$ cat src/rtl/seg_status_controller.sv
`default_nettype none
// +----------------------------------------------------------------------------+
// | seg_status_controller: 4-digit 7-segment status display with key history, |
// | mode letter and operator flash.   Revision 1.0                             |
// +----------------------------------------------------------------------------+
module seg_status_controller #(
  parameter int REFRESH_DIV = 100000,
  parameter int FLASH_TICKS = 25000000
) (
  input  logic       clk,
  input  logic       reset,
  input  logic [1:0] mode,
  input  logic [3:0] digit_value,
  input  logic       digit_valid,
  input  logic       operator_valid,
  input  logic       dot_pressed,
  output logic [7:0] seg,
  output logic [3:0] an
);

  localparam int SCAN_W  = (REFRESH_DIV > 1) ? $clog2(REFRESH_DIV) : 1;
  localparam int FLASH_W = $clog2(FLASH_TICKS);
  localparam logic [SCAN_W-1:0]  SCAN_LAST  = SCAN_W'(REFRESH_DIV - 1);
  localparam logic [FLASH_W-1:0] FLASH_LAST = FLASH_W'(FLASH_TICKS - 1);
  localparam logic [FLASH_W-1:0] FLASH_HALF = FLASH_W'(FLASH_TICKS / 2);

  typedef enum logic [1:0] {
    ST_OFF   = 2'd0,
    ST_SHOW  = 2'd1,
    ST_FLASH = 2'd2
  } state_t;

  typedef struct packed {
    logic       valid;
    logic       is_op;
    logic [3:0] value;
    logic       dp;
  } entry_t;

  localparam entry_t ENTRY_EMPTY = '0;

  state_t             state_q, state_d;
  logic [SCAN_W-1:0]  scan_cnt_q, scan_cnt_d;
  logic [1:0]         idx_q, idx_d;
  logic [FLASH_W-1:0] flash_q, flash_d;
  entry_t [2:0]       hist_q, hist_d;
  logic [1:0]         mode_q;
  logic [7:0]         seg_q, seg_d;
  logic [3:0]         an_q, an_d;

  logic   mode_change;
  logic   op_accept;
  entry_t new_entry;

  function automatic logic [7:0] glyph(input entry_t e);
    logic [6:0] g;
    if (!e.valid) begin
      g = 7'b1111111;
    end else if (e.is_op) begin
      g = 7'b0111111;
    end else begin
      case (e.value)
        4'd0:    g = 7'b1000000;
        4'd1:    g = 7'b1111001;
        4'd2:    g = 7'b0100100;
        4'd3:    g = 7'b0110000;
        4'd4:    g = 7'b0011001;
        4'd5:    g = 7'b0010010;
        4'd6:    g = 7'b0000010;
        4'd7:    g = 7'b1111000;
        4'd8:    g = 7'b0000000;
        4'd9:    g = 7'b0010000;
        default: g = 7'b1111111;
      endcase
    end
    return {~e.dp, g};
  endfunction

  function automatic logic [7:0] mode_glyph(input logic [1:0] m);
    logic [7:0] g;
    case (m)
      2'b01:   g = 8'b1_0001001;
      2'b10:   g = 8'b1_1000110;
      2'b11:   g = 8'b1_1000010;
      default: g = 8'hFF;
    endcase
    return g;
  endfunction

  // Scan timing runs regardless of state so the display resumes mid-cycle.
  always_comb begin
    scan_cnt_d = scan_cnt_q + 1'b1;
    idx_d      = idx_q;
    if (scan_cnt_q == SCAN_LAST) begin
      scan_cnt_d = '0;
      idx_d      = idx_q + 2'd1;
    end
  end

  always_comb begin
    state_d     = state_q;
    flash_d     = flash_q;
    hist_d      = hist_q;
    op_accept   = 1'b0;
    new_entry   = ENTRY_EMPTY;
    mode_change = (mode != 2'b00) && (mode_q != 2'b00) && (mode != mode_q);

    if (mode == 2'b00) begin
      state_d = ST_OFF;
      flash_d = '0;
      hist_d  = {3{ENTRY_EMPTY}};
    end else if (mode_change) begin
      state_d = ST_SHOW;
      flash_d = '0;
      hist_d  = {3{ENTRY_EMPTY}};
    end else begin
      if (digit_valid) begin
        new_entry = '{valid: 1'b1, is_op: 1'b0, value: digit_value, dp: 1'b0};
        hist_d    = {hist_q[1], hist_q[0], new_entry};
      end else if (operator_valid) begin
        new_entry = '{valid: 1'b1, is_op: 1'b1, value: 4'd0, dp: 1'b0};
        hist_d    = {hist_q[1], hist_q[0], new_entry};
        op_accept = 1'b1;
      end
      // Evaluated after the shift so a coincident dot lands on the new entry.
      if (dot_pressed && hist_d[0].valid) begin
        hist_d[0].dp = 1'b1;
      end

      case (state_q)
        ST_OFF: begin
          state_d = ST_SHOW;
        end
        ST_SHOW: begin
          if (op_accept) begin
            state_d = ST_FLASH;
            flash_d = '0;
          end
        end
        ST_FLASH: begin
          if (op_accept) begin
            flash_d = '0;
          end else if (flash_q == FLASH_LAST) begin
            state_d = ST_SHOW;
            flash_d = '0;
          end else begin
            flash_d = flash_q + 1'b1;
          end
        end
        default: begin
          state_d = ST_OFF;
          flash_d = '0;
        end
      endcase
    end
  end

  // Outputs are built from next-state values so they register alongside them.
  always_comb begin
    an_d = ~(4'b0001 << idx_d);
    case (idx_d)
      2'd0:    seg_d = glyph(hist_d[0]);
      2'd1:    seg_d = glyph(hist_d[1]);
      2'd2:    seg_d = glyph(hist_d[2]);
      default: seg_d = mode_glyph(mode);
    endcase
    if (state_d == ST_OFF) begin
      seg_d = 8'hFF;
      an_d  = 4'hF;
    end else if ((state_d == ST_FLASH) && (flash_d < FLASH_HALF)) begin
      an_d = 4'hF;
    end
  end

  always_ff @(posedge clk or posedge reset) begin
    if (reset) begin
      state_q    <= ST_OFF;
      scan_cnt_q <= '0;
      idx_q      <= '0;
      flash_q    <= '0;
      hist_q     <= {3{ENTRY_EMPTY}};
      mode_q     <= 2'b00;
      seg_q      <= 8'hFF;
      an_q       <= 4'hF;
    end else begin
      state_q    <= state_d;
      scan_cnt_q <= scan_cnt_d;
      idx_q      <= idx_d;
      flash_q    <= flash_d;
      hist_q     <= hist_d;
      mode_q     <= mode;
      seg_q      <= seg_d;
      an_q       <= an_d;
    end
  end

  assign seg = seg_q;
  assign an  = an_q;

endmodule
`default_nettype wire

$ cat config.mk
export PLATFORM = ihp-sg13g2
export DESIGN_NAME = seg_status_controller
export DESIGN_NICKNAME = d
export VERILOG_FILES = /design/src/rtl/seg_status_controller.sv
export SDC_FILE = /design/constraint.sdc
export NUM_CORES = 1
export LEC_CHECK = 0
export ABC_CLOCK_PERIOD_IN_PS = 2300
export BUFFER_PORTS_ARGS = -buffer_cell sg13g2_buf_2
export CAP_MARGIN = 30
export CORE_ASPECT_RATIO = 0.6
export CORE_UTILIZATION = 63
export CTS_BUF_LIST = sg13g2_buf_8
export CTS_CLUSTER_DIAMETER = 60
export CTS_CLUSTER_SIZE = 7
export DETAILED_ROUTE_END_ITERATION = 7
export PLACE_DENSITY_LB_ADDON = 0.15
export REMOVE_ABC_BUFFERS = 1
export SLEW_MARGIN = 20
export SYNTH_ARGS = -nofsm -noshare
export SYNTH_HDL_FRONTEND = slang
export SYNTH_SLANG_ARGS = --single-unit
$ cat constraint.sdc
create_clock -name clk -period 2.3 [get_ports clk]
set_input_delay 0.115 -clock clk [delete_from_list [all_inputs] [get_ports clk]]
set_output_delay 0.115 -clock clk [all_outputs]
set_load 0.02 [all_outputs]
==> results of run 1 <==
## cells by family (layout without fill, tap and decap cells)
kind of cell    count (synthesis)  after routing  share of synthesized area (%)
xor+xnor                       25             25                           3.93
simple gates                  267            267                           26.6
mux                            22             22                           4.54
flops                          81             81                           42.9
buf+inv                        91            152                           8.44
compound gates                125            125                           13.6
## synth_stat cells, types with 15 or more instances
master	n	area (um2)
dfrbpq_1	81	3970
nand2_1	55	399
o21ai_1	47	426
inv_1	45	245
nor2_1	45	327
a21oi_1	40	363
nand3_1	27	245
nor3_1	23	209
mux2_1	21	381
nand2b_1	18	163
a22oi_1	17	184
buf_1	17	123
nand4_1	17	185
xnor2_1	17	247
and2_1	15	136
buf_2	15	136
## critical path, delay by kind of cell, from the launching register on
kind / cells / cell delay (ns)
buffers and inverters: 3 / 0.39
AOI/OAI and AO/OA: 4 / 0.53
DFF: 1 / 0.22
and+or+nand+nor: 5 / 0.76
## routing by layer
layer | vias up | track usage, % | part of all wire (%)
Metal1 | 2269 | - | -
Metal2 | 2099 | 19.7 | 42
Metal3 | 117 | 20.1 | 55
Metal4 | 2 | 0.113 | 3.0
Metal5 | - | 0 | 0.16
## flip-flops by register name (all words and copies together) (netlist names)
name        flops
an              4
flash_q        25
hist_q         21
idx_q           2
mode_q          2
scan_cnt_q     17
seg             8
state_q         2
## how the worst max path moves through the flow
stage | from | to | slack, ns | cells past startpoint
3_5_place_dp | mode[0] | seg[6] | 0.17 | 12
2_1_floorplan | mode_q[1] | an[2] | -0.37 | 8
5_1_grt | mode_q[1] | an[1] | 0.13 | 12
4_1_cts | mode_q[1] | seg[6] | 0.17 | 11
3_3_place_gp | mode[0] | seg[6] | 0.25 | 12
6_report | mode_q[1] | an[1] | 0.24 | 12
## power groups by stage
| stage | combinational, mW | clock [mW] | sequential [mW] |
|---|---|---|---|
| 2_1_floorplan | 0.137 | 0 | 1.96 |
| 3_3_place_gp | 0.207 | 0 | 1.96 |
| 3_5_place_dp | 0.213 | 0 | 1.96 |
| 4_1_cts | 0.214 | 0.965 | 1.94 |
| 5_1_grt | 0.240 | 1.03 | 1.94 |
| 6_report | 0.223 | 0.955 | 1.94 |
## layout make-up
| class | count | share of cell area, % |
|---|---|---|
| sequential | 81 | 40.6 |
| clock buffer | 17 | 4.10 |
| clock inverter | 15 | 0.834 |
| multi-input combinational | 439 | 45.9 |
| timing repair buffer | 75 | 6.08 |
| inverter | 45 | 2.50 |
## per-stage QoR
step / hold WS (ns) / instance area [um2] / cells / util, % / setup TNS (ns)
after global routing: 0.0170 / 9790 / 672 / 69.1 / 0
after floorplan: 0.147 / 8710 / 565 / - / -1.71
after global placement: 0.255 / 9280 / 637 / 65.6 / 0
after detailed placement: 0.268 / 9280 / 637 / 65.6 / 0
final: 0.0350 / 9790 / 672 / 69.1 / 0
after CTS: 0.0196 / 9760 / 669 / 69.0 / 0
==> reports/results.ini, run 1 <==
[outcome]
status=finished, violations left
violations=max-fanout violations

[worst_setup_path]
cpMaxStageDelayCell=and4_2
rrSetupSlack_ns=0.24
r2r_end=an[1]
timing.rr.start=mode_q[1]
slowest_delay_ns=0.23
arrival_ns=2.15
crit_type=flip-flop to flip-flop
worst_ep_required_time_ns=2.39
cp_max_fo=6
crit_path_start_kind=flip-flop
r2r_cells=12
crit_chain=and4_2, a221oi_1, buf_2, buf_2, nor2_2, buf_1, nand2_2, o21ai_1, nand4_1, o21ai_1, a22oi_1, nor3_1
cp-end-kind=flip-flop

[power]
powerDensity_mw_per_mm2=318
p_leak_nw=322
finalPower_mw=3.12
vdd_drop_max_v=0.00756
power_frac_comb_pct=7.1
clkPwrFrac_pct=30.7
seq_power_share_pct=62.2
p_sw_mw=0.549
switching_share_pct=17.6
p_int_mw=2.57

[floorplanning]
taps=0
start_util_pct=65.3
die_area_mm2=0.0247
die_y_um=129
io_pins=23
rows=24
dieWidth_um=191
core_mm2=0.0142

[sta]
final-setup-viol-count=0
drv_slew=0
worst_slew_pin_slew_ns=0.329
fin_ws_ns=0.240
rsz0062_at_grt=no
fin_crit_sh_pct=89.6
drv_fanout=1
fin_crit_ns=2.06
fmax_ghz=0.485
fin_skew_ns=0.00403
max-slew-margin-rel_pct=86.9
finalHoldViolations=0

[synthesis]
yosys_most_used_dff=dfrbpq_1
syn_avg_cell_area_um2=15.1
synth_seq_area_share_pct=42.9
yosys.cell_types.count=36
ys_ff_latch=81
synthCells=611
yosys_warnings=1
syn_area_mm2=0.00924

[layout]
diodes=0
multi_input_area_mm2=0.00449
drive_gt1_share_pct=8.78
mostFrequentLayoutCells=81 x dfrbpq_1, 60 x inv_1, 55 x nand2_1, 47 x o21ai_1, 47 x buf_1
layout_commonest_cell=dfrbpq_1
final_net_count=670
regArea_mm2=0.00397
syn2layout_area_growth_pct=5.87
fill_cells=693

[place]
gp_congestion=0.495
post-place-ws_ns=0.170
io_buffers=22
dp_hpwl_um=14100

[min_path]
hold_class=input port to flip-flop
hold_path_depth=1
hold_end=mode_q[0]
worstHoldStart=mode[0]

[grt]
antenna_found_initial=0
track_usage_pct=10.0
grt_pass1_wl_um=28100
grt_max_degree=17
grt.overflow.total=0
grt_pass1_vias=4523

[clock_network]
clk_pin_slew_worst_paths_ns=0.03
ctsLongestPathBuffers=2
postCtsSetupRepairBufs=0
clk_latency_ns=0.23
clockRootBuffer=buf_8
cts_buffers=17
htree_levels=4
cts.sinks=81
post_cts_resized=0
cts_hold_buf=0
cts_tree=done

[detailed_routing]
wl_per_cell_um=26.8
dr_wl_metal3_um=9940
drc=0
drt_iter0_drc=347
wl_metal4_um=535
vias=4487
wl_um=18000
vias_per_cell=6.68
ant_nets=0
first_pass_iters=6
drt-metal2-wl_um=7520

[job]
maxCapViolations=0

Note: power is estimated with default switching activity, not from simulation.
==> run 2, diff against run 1 <==
Settings changed: ABC_AREA set to 1, BUFFER_PORTS_ARGS -buffer_cell sg13g2_buf_2 to -buffer_cell sg13g2_buf_4, CORE_UTILIZATION 63 to 62, SLEW_MARGIN 20 to not set.
==> run 2 against run 1 <==
Worst setup slack worse by 0.096 ns. Via count is 11% lower. Critical endpoint is now seg[0]. Global-route usage is 0.91 points lower. Combinational power is 13% higher. Final area is 7.7% lower. The flow still finishes with violations (max-fanout violations). Cell count is 1.9% lower. Die area is 8.6% lower. Largest power group unchanged. Sequential share of layout area is 3.4 points higher. Largest cell class is now registers. Wire length is 18% lower. Register-to-register slack better by 0.03 ns. Flip-flop and latch count stayed put. Synthesized cell count is 4.3% lower.
==> reports/results.ini, run 2 <==
[worst_setup_path]
arrival_ns=2.20
crit_path_start_kind=input port
cp_max_fo=6
worst_ep_required_time_ns=2.34
r2r_cells=14
r2r_end=an[3]
timing.rr.start=flash_q[0]
cp-end-kind=flip-flop
rrSetupSlack_ns=0.27
crit_type=input port to flip-flop

[sta]
fmax_ghz=0.464
holdWs_ns=0.0963
drv_slew=0
worst_slew_pin_slew_ns=0.391
drv_fanout=1
max-slew-margin-rel_pct=84.4
fin_ws_ns=0.144
finalHoldViolations=0
fin_crit_ns=2.16
final-setup-viol-count=0
fin_crit_sh_pct=93.7
fin_setup_tns_ns=0
fin_skew_ns=0.00477

[outcome]
violations=max-fanout violations
status=finished, violations left

[synthesis]
yosys.cell_types.count=29
yosys_warnings=1
ys_ff_latch=81
synthCells=585
synth_top_cell_area_share_pct=49.1
syn_area_mm2=0.00808
yosys.area.top_type=dfrbpq_1
synth_common_cells=98 x inv_1, 98 x nand2_1, 81 x dfrbpq_1
syn_avg_cell_area_um2=13.8
synth_seq_area_share_pct=49.1
yosys_most_used_dff=dfrbpq_1
synth.area.top_cells=dfrbpq_1 49%, nand2_1 8.8%, inv_1 6.6%

[power]
vdd_drop_max_v=0.0161
p_leak_nw=280
powerDensity_mw_per_mm2=350

[floorplanning]
die_area_mm2=0.0225
core_mm2=0.0128
start_util_pct=63.3
dieWidth_um=182
die_y_um=123
rows=23
io_pins=23
taps=0

[layout]
mostFrequentLayoutCells=113 x inv_1, 98 x nand2_1, 81 x dfrbpq_1, 70 x nor2_1, 53 x a21oi_1
regArea_mm2=0.00397
largest_register_ffs=25
final_net_count=657
drive_gt1_share_pct=9.41
fin_area_mm2=0.00903
multi_input_area_mm2=0.00347
fill_cells=597
syn2layout_area_growth_pct=11.7
layout_commonest_cell=inv_1
top_regs=flash_q (25), hist_q (21), scan_cnt_q (17)
diodes=0
largest_register=flash_q

[grt]
grt_max_degree=17
grt_pass1_vias=4141
track_usage_pct=9.14
antenna_found_initial=0
grt.overflow.total=0
grt_pass1_wl_um=24300

[min_path]
hold_end=hist_q[0]
hold_class=input port to flip-flop
hold_path_depth=2
worstHoldStart=dot_pressed

[detailed_routing]
vias=4001
ant_nets=0
drc=0
vias_per_cell=6.07
wl_per_cell_um=22.5
wl_um=14800
drt_iter0_drc=176
first_pass_iters=4

[job]
maxCapViolations=0

[clock_network]
clk_pin_slew_worst_paths_ns=0.03
cts_buffers=17
htree_levels=4
ctsLongestPathBuffers=2
clk_latency_ns=0.23
clockRootBuffer=buf_8
cts_tree=done
postCtsSetupRepairBufs=0
cts.sinks=81

[place]
gp_congestion=0.465
dp_hpwl_um=11800
postPlaceCellArea_mm2=0.00851
post-place-ws_ns=0.291
io_buffers=22

==> run 2: logic make-up (layout without fill, tap and decap cells) <==
| logic type | after synthesis | in the layout | share of synthesized area (%) |
|---|---|---|---|
| flops | 81 | 81 | 49.1 |
| xor+xnor | 11 | 11 | 1.97 |
| simple gates | 289 | 289 | 29.8 |
| compound gates | 92 | 92 | 10.8 |
| buf+inv | 111 | 185 | 8.06 |
| mux | 1 | 1 | 0.224 |
==> run 2: worst max-delay path by stage <==
stage	start	to	slack, ns	cells after the start
2_1_floorplan	mode_q[0]	an[2]	0.18	17
3_3_place_gp	mode[1]	an[3]	0.30	20
3_5_place_dp	flash_q[0]	an[3]	0.29	14
4_1_cts	mode[1]	an[3]	0.17	21
5_1_grt	mode[0]	seg[0]	-0.005	15
6_report	mode[0]	seg[0]	0.14	13
==> run 2: timing repair <==
action                     in CTS  in global routing
hold buffers                    2                  0
resized for setup               0                  1
hold endpoints to repair        2                  0
setup endpoints to repair       0                  2
==> run 2: final cells by class <==
cell class | count | area share (%)
Clock buffer | 17 | 4.44
Clock inverter | 15 | 0.904
Inverter | 102 | 6.23
Timing Repair Buffer | 51 | 6.11
Multi-Input combinational cell | 393 | 38.4
Sequential cell | 81 | 43.9
==> run 2: report_power, final <==
group          internal [mW]  total (mW)  switching, mW
combinational         0.0867       0.252          0.165
clock                  0.557       0.932          0.374
sequential              1.96        1.98         0.0160
==> run 2: stage by stage <==
stage,utilization [%],cells,power (mW)
3_3_place_gp,66.7,625,2.24
4_1_cts,70.7,659,3.18
2_1_floorplan,-,576,2.14
6_report,70.7,659,3.16
5_1_grt,70.7,659,3.26
3_5_place_dp,66.7,625,2.24
==> run 2: routing by layer <==
layer / global-route usage (%) / up-vias / routed length, um
Metal5: 0 / - / 36
Metal4: 0 / 5 / 496
Metal3: 17.3 / 115 / 7640
Metal2: 19.4 / 1800 / 6670
Metal1: - / 2081 / -
==> run 2: worst max-delay path: stages <==
cell           delay [ns]
dlygate4sd3_1        0.35
buf_4                0.10
nand2_1              0.06
xnor2_1              0.12
nand2_1              0.14
buf_2                0.17
buf_1                0.14
nor2_1               0.09
inv_1                0.11
nor2_1               0.07
nor3_1               0.32
a21oi_1              0.15
nor4_1               0.25
==> run 3, diff against run 2 <==
Settings changed: CORE_ASPECT_RATIO 0.6 to not set, CORE_MARGIN set to 20, TNS_END_PERCENT set to 30.
==> run 3 against run 2 <==
The flow still finishes with violations (max-fanout violations). Combinational power is 3% lower. Critical path depth stayed put. Largest power group unchanged. Sequential share of layout area is 0.071 points higher. First-iteration DRC count is 11% higher. Utilization is 1.6 points higher. Critical path type unchanged. Worst setup slack better by 0.084 ns. Cell count is 0.15% lower. Die area is 5.6% higher. Non-clock buffer count is 1 lower. Maximum frequency is 4.0% higher. Global-route usage is 0.59 points lower. Via count hardly changed.
==> reports/results.ini, run 3 (synthesis results as in run 2) <==
[outcome]
status=finished, violations left
violations=max-fanout violations

[clock_network]
post_cts_resized=0
postCtsSetupRepairBufs=0
clk_pin_slew_worst_paths_ns=0.03
cts.sinks=81
clockRootBuffer=buf_8
cts_tree=done
htree_levels=4
ctsLongestPathBuffers=2
cts_buffers=17
cts_hold_buf=2
clk_latency_ns=0.23

[layout]
largest_register_ffs=25
multi_input_area_mm2=0.00347
diodes=0
mostFrequentLayoutCells=113 x inv_1, 98 x nand2_1, 81 x dfrbpq_1, 71 x nor2_1, 53 x a21oi_1
fin_util_pct=72.3
finalNonFillerCells=658
top_regs=flash_q (25), hist_q (21), scan_cnt_q (17)
fill_cells=594
final_net_count=656
largest_register=flash_q
syn2layout_area_growth_pct=11.6
fin_area_mm2=0.00902
regArea_mm2=0.00397
drive_gt1_share_pct=8.97
layout_commonest_cell=inv_1

[power]
p_leak_nw=261
vdd_drop_max_v=0.00609
p_int_mw=2.61
seq_power_share_pct=62.6
switching_share_pct=17.5
power_frac_comb_pct=7.8
clkPwrFrac_pct=29.6
p_sw_mw=0.553
powerDensity_mw_per_mm2=350

[detailed_routing]
drt-metal2-wl_um=7120
drc=0
wl_per_cell_um=21.3
ant_nets=0
first_pass_iters=4
drt_iter0_drc=195
dr_wl_metal3_um=6220
wl_um=14000
vias=4002
vias_per_cell=6.08
wl_metal4_um=642

[floorplanning]
core_mm2=0.0125
taps=0
die_area_mm2=0.0238
rows=29
dieWidth_um=154
start_util_pct=64.8
io_pins=23
die_y_um=154

[place]
placed_cells=624
dp_hpwl_um=11200
io_buffers=22
gp_congestion=0.489
postPlaceCellArea_mm2=0.00850

[sta]
worst_slew_pin_slew_ns=0.313
fin_crit_sh_pct=90.1
max-slew-margin-rel_pct=87.5
fin_crit_ns=2.07
fin_setup_tns_ns=0
final-setup-viol-count=0
drv_slew=0
holdWs_ns=0.104
fin_skew_ns=0.00667
fmax_ghz=0.483
finalHoldViolations=0
rsz0062_at_grt=no
drv_fanout=1

[grt]
grt.overflow.total=0
grt_max_degree=17
antenna_found_initial=0
grt_pass1_wl_um=23600
track_usage_pct=8.55
grt_pass1_vias=4021

[min_path]
hold_path_depth=2
hold_class=input port to flip-flop
worstHoldStart=dot_pressed
hold_end=hist_q[0]

[job]
maxCapViolations=0

[worst_setup_path]
cp_max_fo=8
r2r_cells=14
worst_ep_required_time_ns=2.38
cp-end-kind=flip-flop
rrSetupSlack_ns=0.27
crit_type=input port to flip-flop
crit_path_start_kind=input port
arrival_ns=2.15
timing.rr.start=flash_q[0]
r2r_end=an[1]

==> run 3: cell count changes in the layout (fill, tap and decap cells not counted), sizes merged <==
cell / previous run / this run
buf: 66 / 65
==> run 3: worst max-delay path, stage by stage <==
cell	delay [ns]
dlygate4sd3_1	0.36
buf_4	0.10
nand2_1	0.06
xnor2_1	0.14
nand2_1	0.10
buf_1	0.19
buf_1	0.19
nor2_1	0.09
inv_1	0.09
nor2_1	0.06
nor3_1	0.26
nand3_1	0.23
a221oi_1	0.18
==> run 3: final cells by class <==
cell class	instances	area share, %
clock buffers	17	4.45
clock inverters	15	0.905
inverters	102	6.24
multi-input cells	393	38.4
flip-flops and latches	81	44.0
repair buffers	50	5.99
==> run 3: metrics by stage <==
step / total power [mW] / worst slack, ns
after floorplan: 2.14 / 0.178
after global placement: 2.23 / 0.319
after detailed placement: 2.24 / 0.307
after CTS: 3.18 / 0.286
after global routing: 3.25 / 0.0188
final: 3.16 / 0.228
==> run 3: routing by layer <==
layer   GRT usage [%]  part of all wire [%]
Metal2           21.5                    51
Metal4          0.135                   4.6
Metal3           13.5                    44
Metal5              0                     0
==> run 3: power groups by stage <==
stage	sequential (mW)	combinational, mW	clock (mW)
after floorplan	2.00	0.148	0
after global placement	2.00	0.235	0
after detailed placement	2.00	0.241	0
after CTS	1.98	0.245	0.951
after global routing	1.98	0.273	1.00
final	1.98	0.245	0.935
==> run 3: how the worst max path moves through the flow <==
| stage | cells after the start | to | slack, ns | start |
|---|---|---|---|---|
| after detailed placement | 14 | an[3] | 0.31 | flash_q[0] |
| after global placement | 16 | an[1] | 0.32 | flash_q[0] |
| after global routing | 14 | an[2] | 0.02 | flash_q[3] |
| after floorplan | 17 | an[2] | 0.18 | mode_q[0] |
| final | 13 | seg[4] | 0.23 | mode[1] |
| after CTS | 13 | seg[4] | 0.29 | mode[0] |
